===== src/rtl/layer_sequencer.sv =====
// Multi-layer run controller for the lenet accelerator: hands each layer's load to
// the DRAM loader, signals data ready, times the layer and watches for hangs.
//
// state | meaning
// ------+-----------------------------------------------------------
// IDLE  | waiting for start after reset
// EN    | one-cycle enable pulse to the accelerator
// LOAD  | load_req held for cur_layer until load_ack
// RDY   | one-cycle rdy_data pulse, layer cycle counter cleared
// WAIT  | counting until a fresh done_one_layer rising edge
// FIN   | last layer complete, waiting for the network done level
// DONE  | run finished, start begins a new run
// ERR   | WAIT/FIN timed out, left only through reset
module layer_sequencer #(
    parameter int NUM_LAYERS = 7,
    parameter int LAYER_W    = 3,
    parameter int CNT_W      = 32,
    parameter int TIMEOUT    = 100000
) (
    input  logic               clk,
    input  logic               srstn,
    input  logic               start,
    output logic               load_req,
    output logic [LAYER_W-1:0] load_layer,
    input  logic               load_ack,
    output logic               enable,
    output logic               rdy_data,
    input  logic               done_one_layer,
    input  logic               done,
    output logic [LAYER_W-1:0] cur_layer,
    output logic [CNT_W-1:0]   layer_cycles,
    output logic               layer_valid,
    output logic               busy,
    output logic               finished,
    output logic               timeout
);

    typedef enum logic [2:0] {
        S_IDLE,
        S_EN,
        S_LOAD,
        S_RDY,
        S_WAIT,
        S_FIN,
        S_DONE,
        S_ERR
    } state_t;

    localparam logic [LAYER_W-1:0] LAST_LAYER = LAYER_W'(NUM_LAYERS - 1);
    localparam logic [CNT_W-1:0]   CNT_TC     = CNT_W'(TIMEOUT - 1);

    state_t               r_state;
    logic [LAYER_W-1:0]   r_cur_layer;
    logic [CNT_W-1:0]     r_cnt;
    logic                 r_dprev;
    logic [CNT_W-1:0]     r_layer_cycles;
    logic                 r_layer_valid;
    logic                 r_enable;
    logic                 r_load_req;
    logic [LAYER_W-1:0]   r_load_layer;
    logic                 r_rdy_data;
    logic                 r_busy;
    logic                 r_finished;
    logic                 r_timeout;

    state_t               w_state_nxt;
    logic [LAYER_W-1:0]   w_cur_layer_nxt;
    logic [CNT_W-1:0]     w_cnt_nxt;
    logic [CNT_W-1:0]     w_cnt_inc;
    logic [CNT_W-1:0]     w_layer_cycles_nxt;
    logic                 w_layer_valid_nxt;
    logic                 w_edge;
    logic                 w_cnt_tc;
    logic                 w_last;

    // Only a fresh rising edge counts, so a level left high by the previous
    // layer can never complete the next one.
    assign w_edge    = done_one_layer & ~r_dprev;
    assign w_cnt_inc = (r_cnt == {CNT_W{1'b1}}) ? r_cnt : r_cnt + CNT_W'(1);
    assign w_cnt_tc  = (r_cnt == CNT_TC);
    assign w_last    = (r_cur_layer == LAST_LAYER);

    always_comb begin
        w_state_nxt        = r_state;
        w_cur_layer_nxt    = r_cur_layer;
        w_cnt_nxt          = r_cnt;
        w_layer_cycles_nxt = r_layer_cycles;
        w_layer_valid_nxt  = 1'b0;
        case (r_state)
            S_IDLE, S_DONE: begin
                if (start) begin
                    w_state_nxt     = S_EN;
                    w_cur_layer_nxt = '0;
                end
            end
            S_EN: w_state_nxt = S_LOAD;
            S_LOAD: begin
                if (load_ack) w_state_nxt = S_RDY;
            end
            S_RDY: begin
                w_cnt_nxt   = '0;
                w_state_nxt = S_WAIT;
            end
            S_WAIT: begin
                if (w_edge) begin
                    w_layer_cycles_nxt = w_cnt_inc;
                    w_layer_valid_nxt  = 1'b1;
                    if (!w_last) begin
                        w_cur_layer_nxt = r_cur_layer + LAYER_W'(1);
                        w_state_nxt     = S_LOAD;
                    end else if (done) begin
                        w_state_nxt = S_DONE;
                    end else begin
                        w_cnt_nxt   = '0;
                        w_state_nxt = S_FIN;
                    end
                end else if (w_cnt_tc) begin
                    w_state_nxt = S_ERR;
                end else begin
                    w_cnt_nxt = w_cnt_inc;
                end
            end
            S_FIN: begin
                if (done) begin
                    w_state_nxt = S_DONE;
                end else if (w_cnt_tc) begin
                    w_state_nxt = S_ERR;
                end else begin
                    w_cnt_nxt = w_cnt_inc;
                end
            end
            S_ERR: w_state_nxt = S_ERR;
            default: w_state_nxt = S_IDLE;
        endcase
    end

    // Outputs are registered from the next state so each one is valid for
    // exactly the cycles the FSM spends in the matching state.
    always_ff @(posedge clk) begin
        if (!srstn) begin
            r_state        <= S_IDLE;
            r_cur_layer    <= '0;
            r_cnt          <= '0;
            r_dprev        <= 1'b0;
            r_layer_cycles <= '0;
            r_layer_valid  <= 1'b0;
            r_enable       <= 1'b0;
            r_load_req     <= 1'b0;
            r_load_layer   <= '0;
            r_rdy_data     <= 1'b0;
            r_busy         <= 1'b0;
            r_finished     <= 1'b0;
            r_timeout      <= 1'b0;
        end else begin
            r_state        <= w_state_nxt;
            r_cur_layer    <= w_cur_layer_nxt;
            r_cnt          <= w_cnt_nxt;
            r_dprev        <= done_one_layer;
            r_layer_cycles <= w_layer_cycles_nxt;
            r_layer_valid  <= w_layer_valid_nxt;
            r_enable       <= (w_state_nxt == S_EN);
            r_load_req     <= (w_state_nxt == S_LOAD);
            r_load_layer   <= (w_state_nxt == S_LOAD) ? w_cur_layer_nxt : '0;
            r_rdy_data     <= (w_state_nxt == S_RDY);
            r_busy         <= (w_state_nxt inside {S_EN, S_LOAD, S_RDY, S_WAIT, S_FIN});
            r_finished     <= (w_state_nxt == S_DONE);
            r_timeout      <= (w_state_nxt == S_ERR);
        end
    end

    assign load_req     = r_load_req;
    assign load_layer   = r_load_layer;
    assign enable       = r_enable;
    assign rdy_data     = r_rdy_data;
    assign cur_layer    = r_cur_layer;
    assign layer_cycles = r_layer_cycles;
    assign layer_valid  = r_layer_valid;
    assign busy         = r_busy;
    assign finished     = r_finished;
    assign timeout      = r_timeout;

endmodule

===== config.mk =====
export PLATFORM = ihp-sg13g2
export DESIGN_NAME = layer_sequencer
export DESIGN_NICKNAME = d
export VERILOG_FILES = /design/src/rtl/layer_sequencer.sv
export SDC_FILE = /design/constraint.sdc
export NUM_CORES = 1
export LEC_CHECK = 0
export ABC_AREA = 1
export BUFFER_PORTS_ARGS = -buffer_cell sg13g2_buf_2
export CORE_MARGIN = 20
export CORE_UTILIZATION = 63
export DETAILED_ROUTE_END_ITERATION = 10
export HOLD_SLACK_MARGIN = 0.15
export PLACE_DENSITY = 0.88
export SYNTH_ARGS = -nofsm -noshare
export SYNTH_HDL_FRONTEND = slang
export SYNTH_SLANG_ARGS = --single-unit
export TNS_END_PERCENT = 1

===== constraint.sdc =====
create_clock -name clk -period 4.75 [get_ports clk]
set_clock_uncertainty 0.2 [all_clocks]
set_input_delay 0.95 -clock clk [delete_from_list [all_inputs] [get_ports clk]]
set_output_delay 0.95 -clock clk [all_outputs]
set_load 0.03 [all_outputs]

===== ihp-sg13g2_excerpts/config.mk =====
# Excerpt of ihp-sg13g2/config.mk
# A value set with ?= is a default, which the design's own settings replace.
export DONT_USE_CELLS += \
sg13g2_lgcp_1 \
sg13g2_sighold \
sg13g2_slgcp_1 \
sg13g2_dfrbp_2
export IO_PLACER_V ?= Metal2
export IO_PLACER_H ?= Metal3
export MIN_ROUTING_LAYER    ?= Metal2
export MAX_ROUTING_LAYER    ?= Metal5

===== ihp-sg13g2_excerpts/tech.lef =====
# Excerpt of ihp-sg13g2/lef/sg13g2_tech.lef
LAYER Metal1
  TYPE ROUTING ;
  DIRECTION HORIZONTAL ;
  PITCH 0.42 ;
  WIDTH 0.16 ;
END Metal1
LAYER Metal2
  TYPE ROUTING ;
  DIRECTION VERTICAL ;
  PITCH 0.48 ;
  WIDTH 0.20 ;
END Metal2
LAYER Metal3
  TYPE ROUTING ;
  DIRECTION HORIZONTAL ;
  PITCH 0.42 ;
  WIDTH 0.20 ;
END Metal3
LAYER Metal4
  TYPE ROUTING ;
  DIRECTION VERTICAL ;
  PITCH 0.48 ;
  WIDTH 0.20 ;
END Metal4
LAYER Metal5
  TYPE ROUTING ;
  DIRECTION HORIZONTAL ;
  PITCH 0.42 ;
  WIDTH 0.20 ;
END Metal5
# Excerpt of ihp-sg13g2/lef/sg13g2_stdcell.lef
SITE CoreSite
  CLASS CORE ;
  SIZE 0.48 BY 3.78 ;
END CoreSite

===== ihp-sg13g2_excerpts/setRC.tcl =====
# Excerpt of ihp-sg13g2/setRC.tcl
# kohm/um and pF/um, for estimates until the routed wires are extracted.
set_layer_rc -layer Metal2 -resistance 2.53519E-03 -capacitance 1.69121E-04
set_layer_rc -layer Metal3 -resistance 1.54329E-03 -capacitance 1.82832E-04
set_layer_rc -layer Metal4 -resistance 6.31424E-04 -capacitance 1.66454E-04
set_layer_rc -layer Metal5 -resistance 6.84051E-04 -capacitance 8.57431E-05
set_wire_rc -signal -resistance 2.07259E-03 -capacitance 1.73072E-04
set_wire_rc -clock -resistance 2.48603E-03 -capacitance 1.44812E-04

===== ihp-sg13g2_excerpts/cells.lib =====
/* Excerpt of the cell library that the flow read, with its values unchanged. Cells: for some kinds
   of gate, the type with the most instances after synthesis (run 1). Some cells of the worst setup
   path after synthesis (run 1) are included. Some of that path's arcs have their delay table, with
   only the index points near the path's slews and loads. Further tables are examples, with their
   first few index points only. Everything else is left out. */
/* ihp-sg13g2/lib/sg13g2_stdcell_typ_1p20V_25C.lib */
library (sg13g2_stdcell_typ_1p20V_25C) {
  delay_model : table_lookup;
  capacitive_load_unit (1,pf);
  leakage_power_unit : "1pW";
  time_unit : "1ns";
  voltage_unit : "1V";
  nom_temperature : 25;
  nom_voltage : 1.2;
  operating_conditions (sg13g2_stdcell_typ_1p20V_25C) {
    process : 1;
    temperature : 25;
    voltage : 1.2;
  }
  power_lut_template (POWER_7x7ds1) {
    variable_1 : input_transition_time;
    variable_2 : total_output_net_capacitance;
  }
  lu_table_template (TIMING_DELAY_7x7ds1) {
    variable_1 : input_net_transition;
    variable_2 : total_output_net_capacitance;
  }
  power_lut_template (passive_POWER_7x1ds1) {
    variable_1 : input_transition_time;
  }
  cell (sg13g2_a21oi_1) {
    area : 9.072;
    cell_leakage_power : 114.477;
    pin (Y) {
      direction : "output";
      function : "!((A1*A2)+B1)";
    }
    pin (A1) {
      direction : "input";
      capacitance : 0.00301392;
    }
    pin (A2) {
      direction : "input";
      capacitance : 0.00304949;
    }
    pin (B1) {
      direction : "input";
      capacitance : 0.00287829;
    }
  }
  cell (sg13g2_a21oi_2) {
    area : 14.5152;
    pin (Y) {
      direction : "output";
      function : "!((A1*A2)+B1)";
      timing () {
        related_pin : "A1";
        timing_sense : negative_unate;
        timing_type : combinational;
        cell_rise (TIMING_DELAY_7x7ds1) {
          index_1 ("0.0186, 0.0966, 0.174");
          index_2 ("0.001, 0.0468");
          values ( \
            "0.0426892, 0.17852", \
            "0.0672979, 0.210893", \
            "0.0802396, 0.238021" \
          );
        }
      }
    }
    pin (A1) {
      direction : "input";
      capacitance : 0.00581304;
    }
    pin (A2) {
      direction : "input";
      capacitance : 0.00608028;
    }
    pin (B1) {
      direction : "input";
      capacitance : 0.00564011;
    }
  }
  cell (sg13g2_buf_16) {
    area : 45.36;
    pin (X) {
      direction : "output";
      function : "A";
      timing () {
        related_pin : "A";
        timing_sense : positive_unate;
        timing_type : combinational;
        cell_rise (TIMING_DELAY_7x7ds1) {
          index_1 ("0.0186, 0.0966, 0.174");
          index_2 ("0.001, 0.3744");
          values ( \
            "0.0559696, 0.129942", \
            "0.09361, 0.168776", \
            "0.118026, 0.195208" \
          );
        }
      }
    }
    pin (A) {
      direction : "input";
      capacitance : 0.0170499;
    }
  }
  cell (sg13g2_buf_8) {
    area : 23.5872;
    pin (X) {
      direction : "output";
      function : "A";
      timing () {
        related_pin : "A";
        timing_sense : positive_unate;
        timing_type : combinational;
        cell_rise (TIMING_DELAY_7x7ds1) {
          index_1 ("0.0186, 0.0966");
          index_2 ("0.001, 0.1872, 0.312");
          values ( \
            "0.0558704, 0.128711, 0.172578", \
            "0.0936785, 0.167695, 0.211413" \
          );
        }
      }
    }
    pin (A) {
      direction : "input";
      capacitance : 0.00856578;
    }
  }
  cell (sg13g2_dfrbpq_1) {
    area : 48.9888;
    cell_leakage_power : 510.516;
    pin (Q) {
      direction : "output";
      function : "IQ";
      timing () {
        related_pin : "CLK";
        timing_sense : non_unate;
        timing_type : rising_edge;
        cell_rise (TIMING_DELAY_7x7ds1) {
          index_1 ("0.0186, 0.0966");
          index_2 ("0.001, 0.0234");
          values ( \
            "0.156312, 0.221556", \
            "0.193883, 0.259702" \
          );
        }
      }
    }
    pin (CLK) {
      direction : "input";
      capacitance : 0.00276968;
      internal_power () {
        rise_power (passive_POWER_7x1ds1) {
          index_1 ("0.0186, 0.0966, 0.174");
          values ( \
            "0.0110468, 0.0106605, 0.0106869" \
          );
        }
      }
    }
    pin (D) {
      direction : "input";
      capacitance : 0.00141962;
    }
    pin (RESET_B) {
      direction : "input";
      capacitance : 0.00508666;
    }
    ff (IQ,IQN) {
      clear : "RESET_B'";
      clocked_on : "CLK";
      next_state : "D";
    }
  }
  cell (sg13g2_nand2_1) {
    area : 7.2576;
    cell_leakage_power : 81.2456;
    pin (Y) {
      direction : "output";
      function : "!(A*B)";
      internal_power () {
        related_pin : "B";
        rise_power (POWER_7x7ds1) {
          index_1 ("0.0186, 0.0966, 0.174");
          index_2 ("0.001, 0.0234, 0.039");
          values ( \
            "0.00191815, 0.00206323, 0.00203896", \
            "0.00176814, 0.00192937, 0.00193448", \
            "0.00188254, 0.00186873, 0.00190522" \
          );
        }
      }
    }
    pin (A) {
      direction : "input";
      capacitance : 0.00288593;
    }
    pin (B) {
      direction : "input";
      capacitance : 0.00297812;
    }
  }
  cell (sg13g2_nand4_1) {
    area : 10.8864;
    pin (Y) {
      direction : "output";
      function : "!(A*B*C*D)";
      timing () {
        related_pin : "A";
        timing_sense : negative_unate;
        timing_type : combinational;
        cell_fall (TIMING_DELAY_7x7ds1) {
          index_1 ("0.0186, 0.0966, 0.174");
          index_2 ("0.001, 0.0234, 0.039");
          values ( \
            "0.0571422, 0.23621, 0.358715", \
            "0.0832838, 0.269501, 0.392465", \
            "0.101703, 0.302745, 0.426483" \
          );
        }
      }
    }
    pin (A) {
      direction : "input";
      capacitance : 0.00287103;
    }
    pin (B) {
      direction : "input";
      capacitance : 0.00301034;
    }
    pin (C) {
      direction : "input";
      capacitance : 0.00302907;
    }
    pin (D) {
      direction : "input";
      capacitance : 0.00299934;
    }
  }
  cell (sg13g2_nor2_1) {
    area : 7.2576;
    cell_leakage_power : 82.9235;
    pin (Y) {
      direction : "output";
      function : "!(A+B)";
    }
    pin (A) {
      direction : "input";
      capacitance : 0.00304068;
    }
    pin (B) {
      direction : "input";
      capacitance : 0.00291906;
    }
  }
  cell (sg13g2_nor2_2) {
    area : 10.8864;
    pin (Y) {
      direction : "output";
      function : "!(A+B)";
      timing () {
        related_pin : "B";
        timing_sense : negative_unate;
        timing_type : combinational;
        cell_rise (TIMING_DELAY_7x7ds1) {
          index_1 ("0.0186, 0.0966, 0.174");
          index_2 ("0.001, 0.0234, 0.039");
          values ( \
            "0.0310609, 0.0993172, 0.144975", \
            "0.0515849, 0.133242, 0.179925", \
            "0.062146, 0.161613, 0.212425" \
          );
        }
      }
    }
    pin (A) {
      direction : "input";
      capacitance : 0.00580332;
    }
    pin (B) {
      direction : "input";
      capacitance : 0.00560432;
    }
  }
  cell (sg13g2_o21ai_1) {
    area : 9.072;
    pin (Y) {
      direction : "output";
      function : "!((A1+A2)*B1)";
      timing () {
        related_pin : "A2";
        timing_sense : negative_unate;
        timing_type : combinational;
        cell_fall (TIMING_DELAY_7x7ds1) {
          index_1 ("0.0186, 0.0966");
          index_2 ("0.001, 0.0234, 0.039");
          values ( \
            "0.0393224, 0.133673, 0.19786", \
            "0.0625656, 0.168741, 0.233757" \
          );
        }
      }
    }
    pin (A1) {
      direction : "input";
      capacitance : 0.00337155;
    }
    pin (A2) {
      direction : "input";
      capacitance : 0.0033406;
    }
    pin (B1) {
      direction : "input";
      capacitance : 0.00320963;
    }
  }
}

; Word level (Yosys, flattened, before mapping)
; Index checks and enable logic that the tools add are counted.
[word_totals]
reg_bits = 81
latchBits = 0
ram_bits = 0
mem_bits_ro = 0
input_bits = 6
out_inout_bits = 45
wordCells = 65
mem_count = 0
[op_classes]
addsub = 2
multipliers = 0
div = 0
n_lt_le_gt_ge = 0
n_eq_ne = 20
shifts = 0
mux = 20
bitwise_logic = 2
n_reduce_logical = 8
[ops]
columns = op, n
row1 = two-way mux 32 bit, 6
row2 = one-hot mux 32 bit (3 select lines), 1
row3 = adder 32 x 1 -> 32 bit (second input constant), 1
row4 = == test 32 x 17 -> 1 bit (second input constant), 1
row5 = == test 32 bit (second input constant), 1
row6 = == test 3 bit (second input constant), 9
row7 = two-way mux 3 bit, 9
row8 = one-hot mux 3 bit (7 select lines), 1
row9 = == test 3 x 2 -> 1 bit (second input constant), 4
row10 = == test 3 x 1 -> 1 bit (second input constant), 2
row11 = inequality test 3 bit (second input constant), 2
row12 = one-hot mux 3 bit (2 select lines), 1
row13 = AND reduction 2 bit, 3
row14 = nonzero test 5 bit, 1
row15 = AND reduction 4 bit, 1
row16 = adder 3 x 1 -> 3 bit (second input constant), 1
row17 = logical NOT 3 bit, 1
row18 = nonzero test 3 bit, 1
row19 = two-way mux 2 bit, 1
row20 = inequality test 2 bit (second input constant), 1
row21 = OR reduction 2 bit, 1
row22 = AND 1 bit, 1
row23 = two-way mux 1 bit, 1
row24 = NOT 1 bit, 1

; Longest topological paths before layout
; Gate-level depths: netlist (run 1).
[depth]
word_depth = 6
depth_mapped = 20
depth_no_buf = 19

; Worst setup path before layout (run 1)
; OpenSTA, ideal clock, no wires.
[synth_path]
path_kind = register -> register
startpoint = register r_cnt[1]
endpoint = register r_cnt[21]
setup_time_ns = 0.125
arrival_ns = 2.296
required_time_ns = 4.425
slack_ns = 2.130
stages_incl_launch_ff = 18
path_buffers = 3
period_less_slack_ns = 2.620
path_cell_list = dfrbpq_1 > nand2_2 > nor3_2 > nand4_1 > nor3_2 > nand4_1 > nor3_2 > nand3_1 > nor3_2 > nand3_1 > nor3_2 > nand2_2 > nor2_2 > buf_8 > buf_16 > buf_16 > o21ai_1 > a21oi_2
[synth_between]
elab_chain_len = 5
elab_cells_between_ends = 8
cone_classes = add/sub (1) / eq/ne (2) / mux (5)
[synth_lines]
columns = item, line
row1 = "start, declared", 54  ; logic [CNT_W-1:0] r_cnt;
row2 = "start signal, assigned", 157  ; r_cnt <= w_cnt_nxt;
row3 = adder 32 x 1 -> 32 bit / == test 32 bit (equally long branches), 79  ; assign w_cnt_inc = (r_cnt == {CNT_W{1'b1}}) ? r_cnt : r_cnt + CNT_W'(1);
row4 = two-way mux 32 bit, 79
row5 = two-way mux 32 bit (*), "117, 126"
row6 = two-way mux 32 bit (on tied branches), "124, 105"
row7 = one-hot mux 32 bit (3 select lines) (*), 89  ; case (r_state)
; Mark *: on every way between the ends. The rest lies on a longest branch, timed or not. The select of a mux whose other input is x is not followed.
; A chain may end at the register's enable or synchronous reset.

; Worst setup path in the final report (run 1)
[layout_path]
startpoint = register r_cnt[1]
endpoint = register r_cnt[13]
; The elaborated chain is that of the path after synthesis.

; Cells and area after synthesis (run 1), for the excerpt's cell types
[synth_cell_usage]
columns = cell_type, n, total_area_um2
row1 = dfrbpq_1, 81, 3968.1
row2 = nand2_1, 81, 587.9
row3 = nor2_1, 62, 450.0
row4 = a21oi_1, 61, 553.4
row5 = o21ai_1, 60, 544.3
row6 = nand4_1, 6, 65.3
row7 = buf_8, 3, 70.8
row8 = buf_16, 2, 90.7
row9 = a21oi_2, 1, 14.5
row10 = nor2_2, 1, 10.9
row11 = types not in the excerpt (15), 156, 1286.4
row12 = total, 514, 7642.3

; Slew, load and delay along the worst setup path after synthesis (run 1)
; OpenSTA, ideal clock, no wires.
[synth_path_start]
path_kind = register -> register
launch_clk_at_ns = 0.0000
[synth_path_arcs]
columns = cell_type, pins, edges, in_slew_ns, fanout, load_cap_pF, cell_delay_ns, t_out_ns
row1 = dfrbpq_1, CLK to Q, rise to rise, 0.0000, 3, 0.0113, 0.1774, 0.1774
row2 = nand2_2, B to Y, rise to fall, 0.0568, 4, 0.0141, 0.0756, 0.2530
row3 = nor3_2, C to Y, fall to rise, 0.0598, 6, 0.0200, 0.1460, 0.3990
row4 = nand4_1, A to Y, rise to fall, 0.1631, 3, 0.0136, 0.2112, 0.6102
row5 = nor3_2, C to Y, fall to rise, 0.1968, 3, 0.0109, 0.1377, 0.7479
row6 = nand4_1, A to Y, rise to fall, 0.1280, 4, 0.0159, 0.2182, 0.9662
row7 = nor3_2, C to Y, fall to rise, 0.2139, 4, 0.0141, 0.1575, 1.1237
row8 = nand3_1, A to Y, rise to fall, 0.1484, 4, 0.0156, 0.1845, 1.3082
row9 = nor3_2, C to Y, fall to rise, 0.1640, 4, 0.0141, 0.1472, 1.4554
row10 = nand3_1, A to Y, rise to fall, 0.1416, 4, 0.0161, 0.1860, 1.6414
row11 = nor3_2, C to Y, fall to rise, 0.1672, 3, 0.0115, 0.1350, 1.7764
row12 = nand2_2, A to Y, rise to fall, 0.1272, 4, 0.0140, 0.0904, 1.8667
row13 = nor2_2, B to Y, fall to rise, 0.0704, 1, 0.0087, 0.0712, 1.9380
row14 = buf_8, A to X, rise to rise, 0.0622, 8, 0.0466, 0.0950, 2.0330
row15 = buf_16, A to X, rise to rise, 0.0382, 10, 0.0543, 0.0760, 2.1090
row16 = buf_16, A to X, rise to rise, 0.0282, 10, 0.0303, 0.0664, 2.1754
row17 = o21ai_1, A2 to Y, rise to fall, 0.0220, 1, 0.0059, 0.0610, 2.2364
row18 = a21oi_2, A1 to Y, fall to rise, 0.0669, 1, 0.0014, 0.0592, 2.2956
[synth_capture]
arrival_ns = 2.2956
required_time_ns = 4.4254
slack_ns = 2.1298

==> impl_metrics.env, run 1 <==
export IMPL_outcome="finished with violations"
export IMPL_violations="max-fanout violations"
export IMPL_cp_required_ns=4.75
export IMPL_nets=712
export IMPL_crit_path_end="r_cnt[13]"
export IMPL_dieArea_um2=22500
export IMPL_fp_coreArea_um2=11600
export IMPL_internal_power_mw=1.26
export IMPL_clk_pin_slew_worst_paths_ns=0.03
export IMPL_final_util_pct=83.0
export IMPL_synth_seq_area_share_pct=51.9
export IMPL_syn_inst=514
export IMPL_worstHoldPathType="flop to flop"
export IMPL_n_tap_cell=0
export IMPL_layout_drive_gt1_share_pct=10.7
export IMPL_fmax_mhz=291
export IMPL_dr_pass1_iters=4
export IMPL_hold_ws_ns=0.143
export IMPL_synth_area_leaders="dfrbpq_1, nand2_1, a21oi_1"
export IMPL_yosysUniqueCellTypes=25
export IMPL_ys_ff_latch=81
export IMPL_clockBufferDepth=2
export IMPL_design_portCount=51
export IMPL_grt_setup_unrepaired="false"
export IMPL_routedWlPerCell_um=20.9
export IMPL_vias=4057
export IMPL_syn_area_um2=7640
export IMPL_ant_nets=0
export IMPL_syn_avg_cell_area_um2=14.9
export IMPL_rr_startpoint="r_cnt[1]"
export IMPL_cts_tree="built"
export IMPL_crit_fanout=8
export IMPL_crit_start="r_cnt[1]"
export IMPL_seq_power_share_pct=62.4
export IMPL_hold_viol=0
export IMPL_leakagePower_nw=190
export IMPL_grt_pass1_vias=4029
export IMPL_dr_wl_metal4_um=717
export IMPL_ys_warnings_count=1
export IMPL_comb_power_share_pct=8.5
export IMPL_num_antenna_cells=0
export IMPL_reg2reg_slack_ns=1.31
export IMPL_route_metal3_wl_um=6000
export IMPL_critPathCaptureType="flop"
export IMPL_cap_violations=0
export IMPL_die_height_um=150
export IMPL_worstSetupPathType="flop to flop"
export IMPL_rows=28
export IMPL_worstPathArrival_ns=3.44
export IMPL_fin_crit_ns=3.44
export IMPL_p_clk_share_pct=29.1
export IMPL_clkLatencyLatePin_ns=0.34
export IMPL_synth_flop_cell="dfrbpq_1"
export IMPL_h_tree_depth=4
export IMPL_fin_crit_sh_pct=72.4
export IMPL_die_w_um=150
export IMPL_peakVddDrop_v=0.00241
export IMPL_via_per_inst=5.64
export IMPL_gp_congestion=0.477
export IMPL_p_sw_mw=0.284
export IMPL_setup_viol=0
export IMPL_power_switching_share_pct=18.4
export IMPL_wl_um=15000
export IMPL_clock_sinks=81
export IMPL_start_util_pct=65.7
export IMPL_drv_fanout=1
export IMPL_top_layer="Metal5"
export IMPL_fillers=421
export IMPL_cts_resized=0
export IMPL_worstReg2RegEnd="r_cnt[13]"
export IMPL_cts_buffers=17
export IMPL_finalSetupTns_ns=0
export IMPL_start_kind="flop"
export IMPL_slew_viol_final=0
export IMPL_grt_pass1_wl_um=24200
export IMPL_antenna_found_initial=0
export IMPL_netlist_area_leader_share_pct=51.9
export IMPL_gr_total_overflow=0
export IMPL_synth_commonest_cells="dfrbpq_1, nand2_1, nor2_1, a21oi_1, o21ai_1"
export IMPL_drtIter0Drc=309
export IMPL_slew_headroom_pct=89.0
export IMPL_yosysTopAreaCell="dfrbpq_1"
export IMPL_metal2Wirelength_um=8240
export IMPL_drc=0
export IMPL_worst_pin_slew_ns=0.275
export IMPL_r2r_cells=16
export IMPL_syn2layout_area_growth_pct=26.3
export IMPL_hpwl_um=10600
export IMPL_cts_root_buffer_cell="buf_4"
export IMPL_grt_max_degree=17
export IMPL_track_usage_pct=9.45
export IMPL_port_buffers=50
export IMPL_p_per_area_nw_per_um2=160
worst min path at each step:
stage / start / endpoint / slack, ns / cells past startpoint
global placement: r_cnt[3] / r_cnt[3] / 0.09 / 2
finish: r_cnt[1] / r_cnt[1] / 0.14 / 2
floorplan: r_cnt[14] / r_cnt[14] / 0.08 / 2
CTS: r_cnt[1] / r_cnt[1] / 0.15 / 2
global route: r_cnt[18] / r_cnt[18] / 0.17 / 2
detailed placement: r_cnt[30] / r_cnt[30] / 0.1 / 2
placed cells by master, fill, tap and decap left out, drive strengths merged:
cell         instances
inv                 72
nor2b                7
nand3               15
nand2               83
dlygate4sd3         35
nor2                63
xor2                 3
and2                 3
tiehi               81
nand2b               3
xnor2               10
buf                103
nor4                 3
dfrbpq              81
nor3                28
and3                 1
a21oi               62
o21ai               60
nand4                6
layout make-up:
type	instances	area [um2]	area share, %
clock inverter	15	81.6	0.846
timing repair buffer	121	1290	13.3
tie	81	588	6.09
multi-input combinational	347	3030	31.3
sequential	81	3970	41.1
clock buffer	17	392	4.06
inverter	57	312	3.23
critical path, cell delays in order (launching register included):
cell,delay [ns]
dfrbpq_1,0.20
nand2_2,0.09
nor3_2,0.18
nand4_1,0.27
nor3_2,0.17
nand4_1,0.28
nor3_2,0.22
nand3_1,0.27
nor3_2,0.20
nand3_1,0.27
nor3_2,0.16
nand2_2,0.10
nor2_2,0.11
buf_1,0.20
buf_1,0.19
o21ai_1,0.08
a21oi_1,0.11
sequential cells by signal, summed over array words and instances (netlist names), 3 cells and up:
signal and cells:
layer_cycles 32, r_cnt 32, load_layer 3, r_state 3
cur_layer 3
metrics by stage:
stage,setup slack [ns],cell area (um2),instances,power [mW]
5_1_grt,0.984,9650,719,1.59
3_5_place_dp,1.51,8610,652,1.10
2_1_floorplan,2.13,8220,594,1.06
3_3_place_gp,1.74,8610,652,1.09
4_1_cts,1.50,9650,719,1.55
6_report,1.31,9650,719,1.55
cell families after synthesis:
logic type	Yosys count	synth area share [%]
AO/OA/AOI/OAI	122	14.6
XOR/XNOR	13	2.47
buffers and inverters	85	8.38
flip-flops	81	51.9
other	1	0.0950
AND/OR/NAND/NOR	212	22.6
power groups by stage:
stage	Sequential (mW)	Combinational (mW)	Clock [mW]
floorplan	0.991	0.0669	0
global placement	0.974	0.119	0
detailed placement	0.975	0.121	0
CTS	0.965	0.129	0.455
global route	0.966	0.146	0.482
finish	0.965	0.131	0.450
routing by layer:
layer | global-route usage, % | vias to the layer above
Metal4 | 0.187 | 5
Metal1 | - | 2052
Metal5 | 0 | -
Metal2 | 25.4 | 1843
Metal3 | 13.7 | 157
what timing repair did:
action                     CTS  global route
hold endpoints to repair    35             0
hold buffers                35             0
setup buffers                0             0
setup endpoints to repair    0             0
Power figures use the tool's default switching activity.
==> run 2: changes to the inputs <==
--- a/config.mk
+++ b/config.mk
@@ -5,13 +5,13 @@
 export SDC_FILE = /design/constraint.sdc
 export NUM_CORES = 1
 export LEC_CHECK = 0
-export ABC_AREA = 1
+export ABC_AREA = 0
 export BUFFER_PORTS_ARGS = -buffer_cell sg13g2_buf_2
 export CORE_MARGIN = 20
-export CORE_UTILIZATION = 63
+export CORE_UTILIZATION = 59
 export DETAILED_ROUTE_END_ITERATION = 10
 export HOLD_SLACK_MARGIN = 0.15
-export PLACE_DENSITY = 0.88
+export PLACE_DENSITY = 0.82
 export SYNTH_ARGS = -nofsm -noshare
 export SYNTH_HDL_FRONTEND = slang
 export SYNTH_SLANG_ARGS = --single-unit
==> constraint.sdc (replaced) <==
create_clock -name clk -period 3.33 [get_ports clk]
set_clock_uncertainty 0.2 [all_clocks]
set_input_delay 0.666 -clock clk [delete_from_list [all_inputs] [get_ports clk]]
set_output_delay 0.666 -clock clk [all_outputs]
set_load 0.03 [all_outputs]
==> run 2 against run 1 <==
Net effect: the run still ends with max-fanout violations unresolved; sequential share of layout area shrank 1.2 points; maximum frequency increased by 57%; cell area up 2.9%; critical path type unchanged; first-iteration DRC count shrank 5.8%; largest cell class unchanged.
==> impl_metrics.env, run 2 <==
export IMPL_outcome="finished with violations"
export IMPL_violations="max-fanout violations"
export IMPL_n_tap_cell=0
export IMPL_via_per_inst=6.09
export IMPL_synth_flop_cell="dfrbpq_1"
export IMPL_ys_ff_latch=81
export IMPL_yosysTopAreaCell="dfrbpq_1"
export IMPL_num_antenna_cells=0
export IMPL_p_total_mw=2.08
export IMPL_crit_slowest_cell="nor4_2"
export IMPL_cp_top_family="simple AND/OR/NAND/NOR gates"
export IMPL_syn_area_um2=8590
export IMPL_layoutNonFillerInstCount=695
export IMPL_fin_crit_sh_pct=65.8
export IMPL_worstPathArrival_ns=2.20
export IMPL_vias=4231
export IMPL_holdCritStartpoint="layer_cycles[19]"
export IMPL_crit_buf_inv=2
export IMPL_syn_avg_cell_area_um2=15.8
export IMPL_fillers=660
export IMPL_cp_required_ns=3.34
export IMPL_yosysUniqueCellTypes=35
export IMPL_internal_power_mw=1.74
export IMPL_syn2layout_area_growth_pct=15.7
export IMPL_die_height_um=161
export IMPL_peakVddDrop_v=0.00290
export IMPL_grt_max_degree=17
export IMPL_placed_cell_area_um2=9170
export IMPL_start_kind="flop"
export IMPL_p_sw_mw=0.347
export IMPL_gp_congestion=0.491
export IMPL_layout_drive_gt1_share_pct=12.5
export IMPL_design_portCount=51
export IMPL_track_usage_pct=8.61
export IMPL_hpwl_um=11900
export IMPL_fin_crit_ns=2.19
export IMPL_worstSetupPathType="flop to flop"
export IMPL_hold_viol=0
export IMPL_synth_area_leaders="dfrbpq_1, o21ai_1, a21oi_1"
export IMPL_slew_headroom_pct=80.9
export IMPL_setup_ws_ns=1.14
export IMPL_clk_pin_slew_worst_paths_ns=0.03
export IMPL_seq_power_share_pct=64.1
export IMPL_clockBufferDepth=2
export IMPL_p_clk_share_pct=31.4
export IMPL_port_buffers=50
export IMPL_grt_setup_unrepaired="false"
export IMPL_ant_nets=0
export IMPL_dr_pass1_iters=4
export IMPL_rr_startpoint="r_cnt[1]"
export IMPL_gr_total_overflow=0
export IMPL_fp_coreArea_um2=14100
export IMPL_syn_inst=543
export IMPL_worst_pin_slew_ns=0.480
export IMPL_die_w_um=161
export IMPL_drc=0
export IMPL_routedWlPerCell_um=23.4
export IMPL_layout_common_cells="dfrbpq_1, tiehi, o21ai_1"
export IMPL_drtIter0Drc=291
export IMPL_netlist_area_leader_share_pct=46.2
export IMPL_power_switching_share_pct=16.6
export IMPL_post_place_ws_ns=1.05
export IMPL_drv_fanout=1
export IMPL_cts_tree="built"
export IMPL_cpMostUsedCell="buf_1"
export IMPL_antenna_found_initial=0
export IMPL_cp_cell_sequence="and4_1 -> nand3_1 -> nor4_2 -> nor2_2 -> buf_1 -> buf_1 -> a21oi_1"
export IMPL_grt_pass1_vias=4100
export IMPL_rows=31
export IMPL_crit_fanout=8
export IMPL_ys_warnings_count=1
export IMPL_nets=688
export IMPL_cts_resized=0
export IMPL_synth_seq_area_share_pct=46.2
export IMPL_leakagePower_nw=315
export IMPL_finalSetupTns_ns=0
export IMPL_start_util_pct=60.8
export IMPL_crit_path_max_incr_delay_ns=0.43
export IMPL_comb_power_share_pct=4.6
export IMPL_worstHoldPathType="flop to flop"
export IMPL_h_tree_depth=4
export IMPL_dp_cells=645
export IMPL_grt_pass1_wl_um=26200
export IMPL_p_per_area_nw_per_um2=210
export IMPL_synth_most_common_cell="dfrbpq_1"
export IMPL_crit_start="r_cnt[1]"
export IMPL_slew_viol_final=0
export IMPL_fmax_mhz=456
export IMPL_synth_commonest_cells="dfrbpq_1, o21ai_1, a21oi_1, nor2_1, nand3_1"
export IMPL_final_area_um2=9930
export IMPL_setup_viol=0
export IMPL_cts_buffers=17
export IMPL_wl_um=16300
export IMPL_clock_sinks=81
export IMPL_cts_root_buffer_cell="buf_4"
export IMPL_cap_violations=0
export IMPL_dieArea_um2=25800
export IMPL_critPathCaptureType="flop"
export IMPL_clkLatencyLatePin_ns=0.34
-- run 2: changes by cell type in the layout (fill, tap and decap cells not counted), moves of 9 or more --
cell	change
and2_1	+12
o21ai_1	+12
nor2_1	-28
nor3_1	-12
a21oi_2	+9
and3_1	+9
nand2_1	-56
dlygate4sd3_1	-17
nand3_1	+16
xor2_1	+9
inv_1	-41
nand2b_1	+12
-- run 2: routing by layer --
layer   wire, um  track usage (%)  part of all wire [%]  vias up
Metal5         0                0                     0        -
Metal4       619            0.211                   3.8        0
Metal3      6770             12.4                    42      155
Metal2      8880             23.2                    55     1910
Metal1         -                -                     -     2166
-- run 2: final timing paths --
kind                                         end  slack (ns)  depth (start not counted)
worst min register to register  layer_cycles[19]        0.15                          2
worst max register to register  layer_cycles[19]        1.14                          7
worst min-delay path            layer_cycles[19]        0.15                          2
worst max-delay path            layer_cycles[19]        1.14                          7
-- run 2: kinds of logic after synthesis --
group           after synthesis  synth area share (%)
buf+inv                      78                  9.23
other cells                   1                0.0845
flops                        81                  46.2
xor+xnor                     23                  3.89
mux                           3                 0.634
simple gates                187                  20.6
compound gates              170                  19.4
-- run 2: timing repair --
| item | CTS | global route |
|---|---|---|
| setup buffers | 0 | 0 |
| endpoints found under the hold margin | 18 | 0 |
| hold buffers | 18 | 0 |
| endpoints found under the setup margin | 0 | 0 |
-- run 2: tightest hold or removal path, cell delays in order (launching register included) --
cell and delay [ns]:
dfrbpq_1 0.18, o21ai_1 0.10, a21oi_1 0.04
-- run 2: per-stage QoR --
step	hold slack [ns]	util (%)
floorplan	0.0995	-
global placement	0.0788	64.9
detailed placement	0.0841	64.9
CTS	0.150	70.4
global route	0.164	70.4
finish	0.152	70.4
-- run 2: layout make-up --
cell class,instances,area (um2),share of cell area [%]
inverters,15,81.6,0.822
flip-flops and latches,81,3970,39.9
tie cells,81,588,5.92
clock inverters,15,81.6,0.822
clock buffers,17,392,3.95
repair buffers,103,1000,10.1
multi-input cells,383,3820,38.5
-- run 2: power groups by stage --
stage	clock, mW	combinational, mW	sequential (mW)
floorplan	0	0.0626	1.35
global placement	0	0.0883	1.35
detailed placement	0	0.0902	1.35
CTS	0.667	0.0929	1.33
global route	0.704	0.105	1.33
finish	0.654	0.0952	1.33
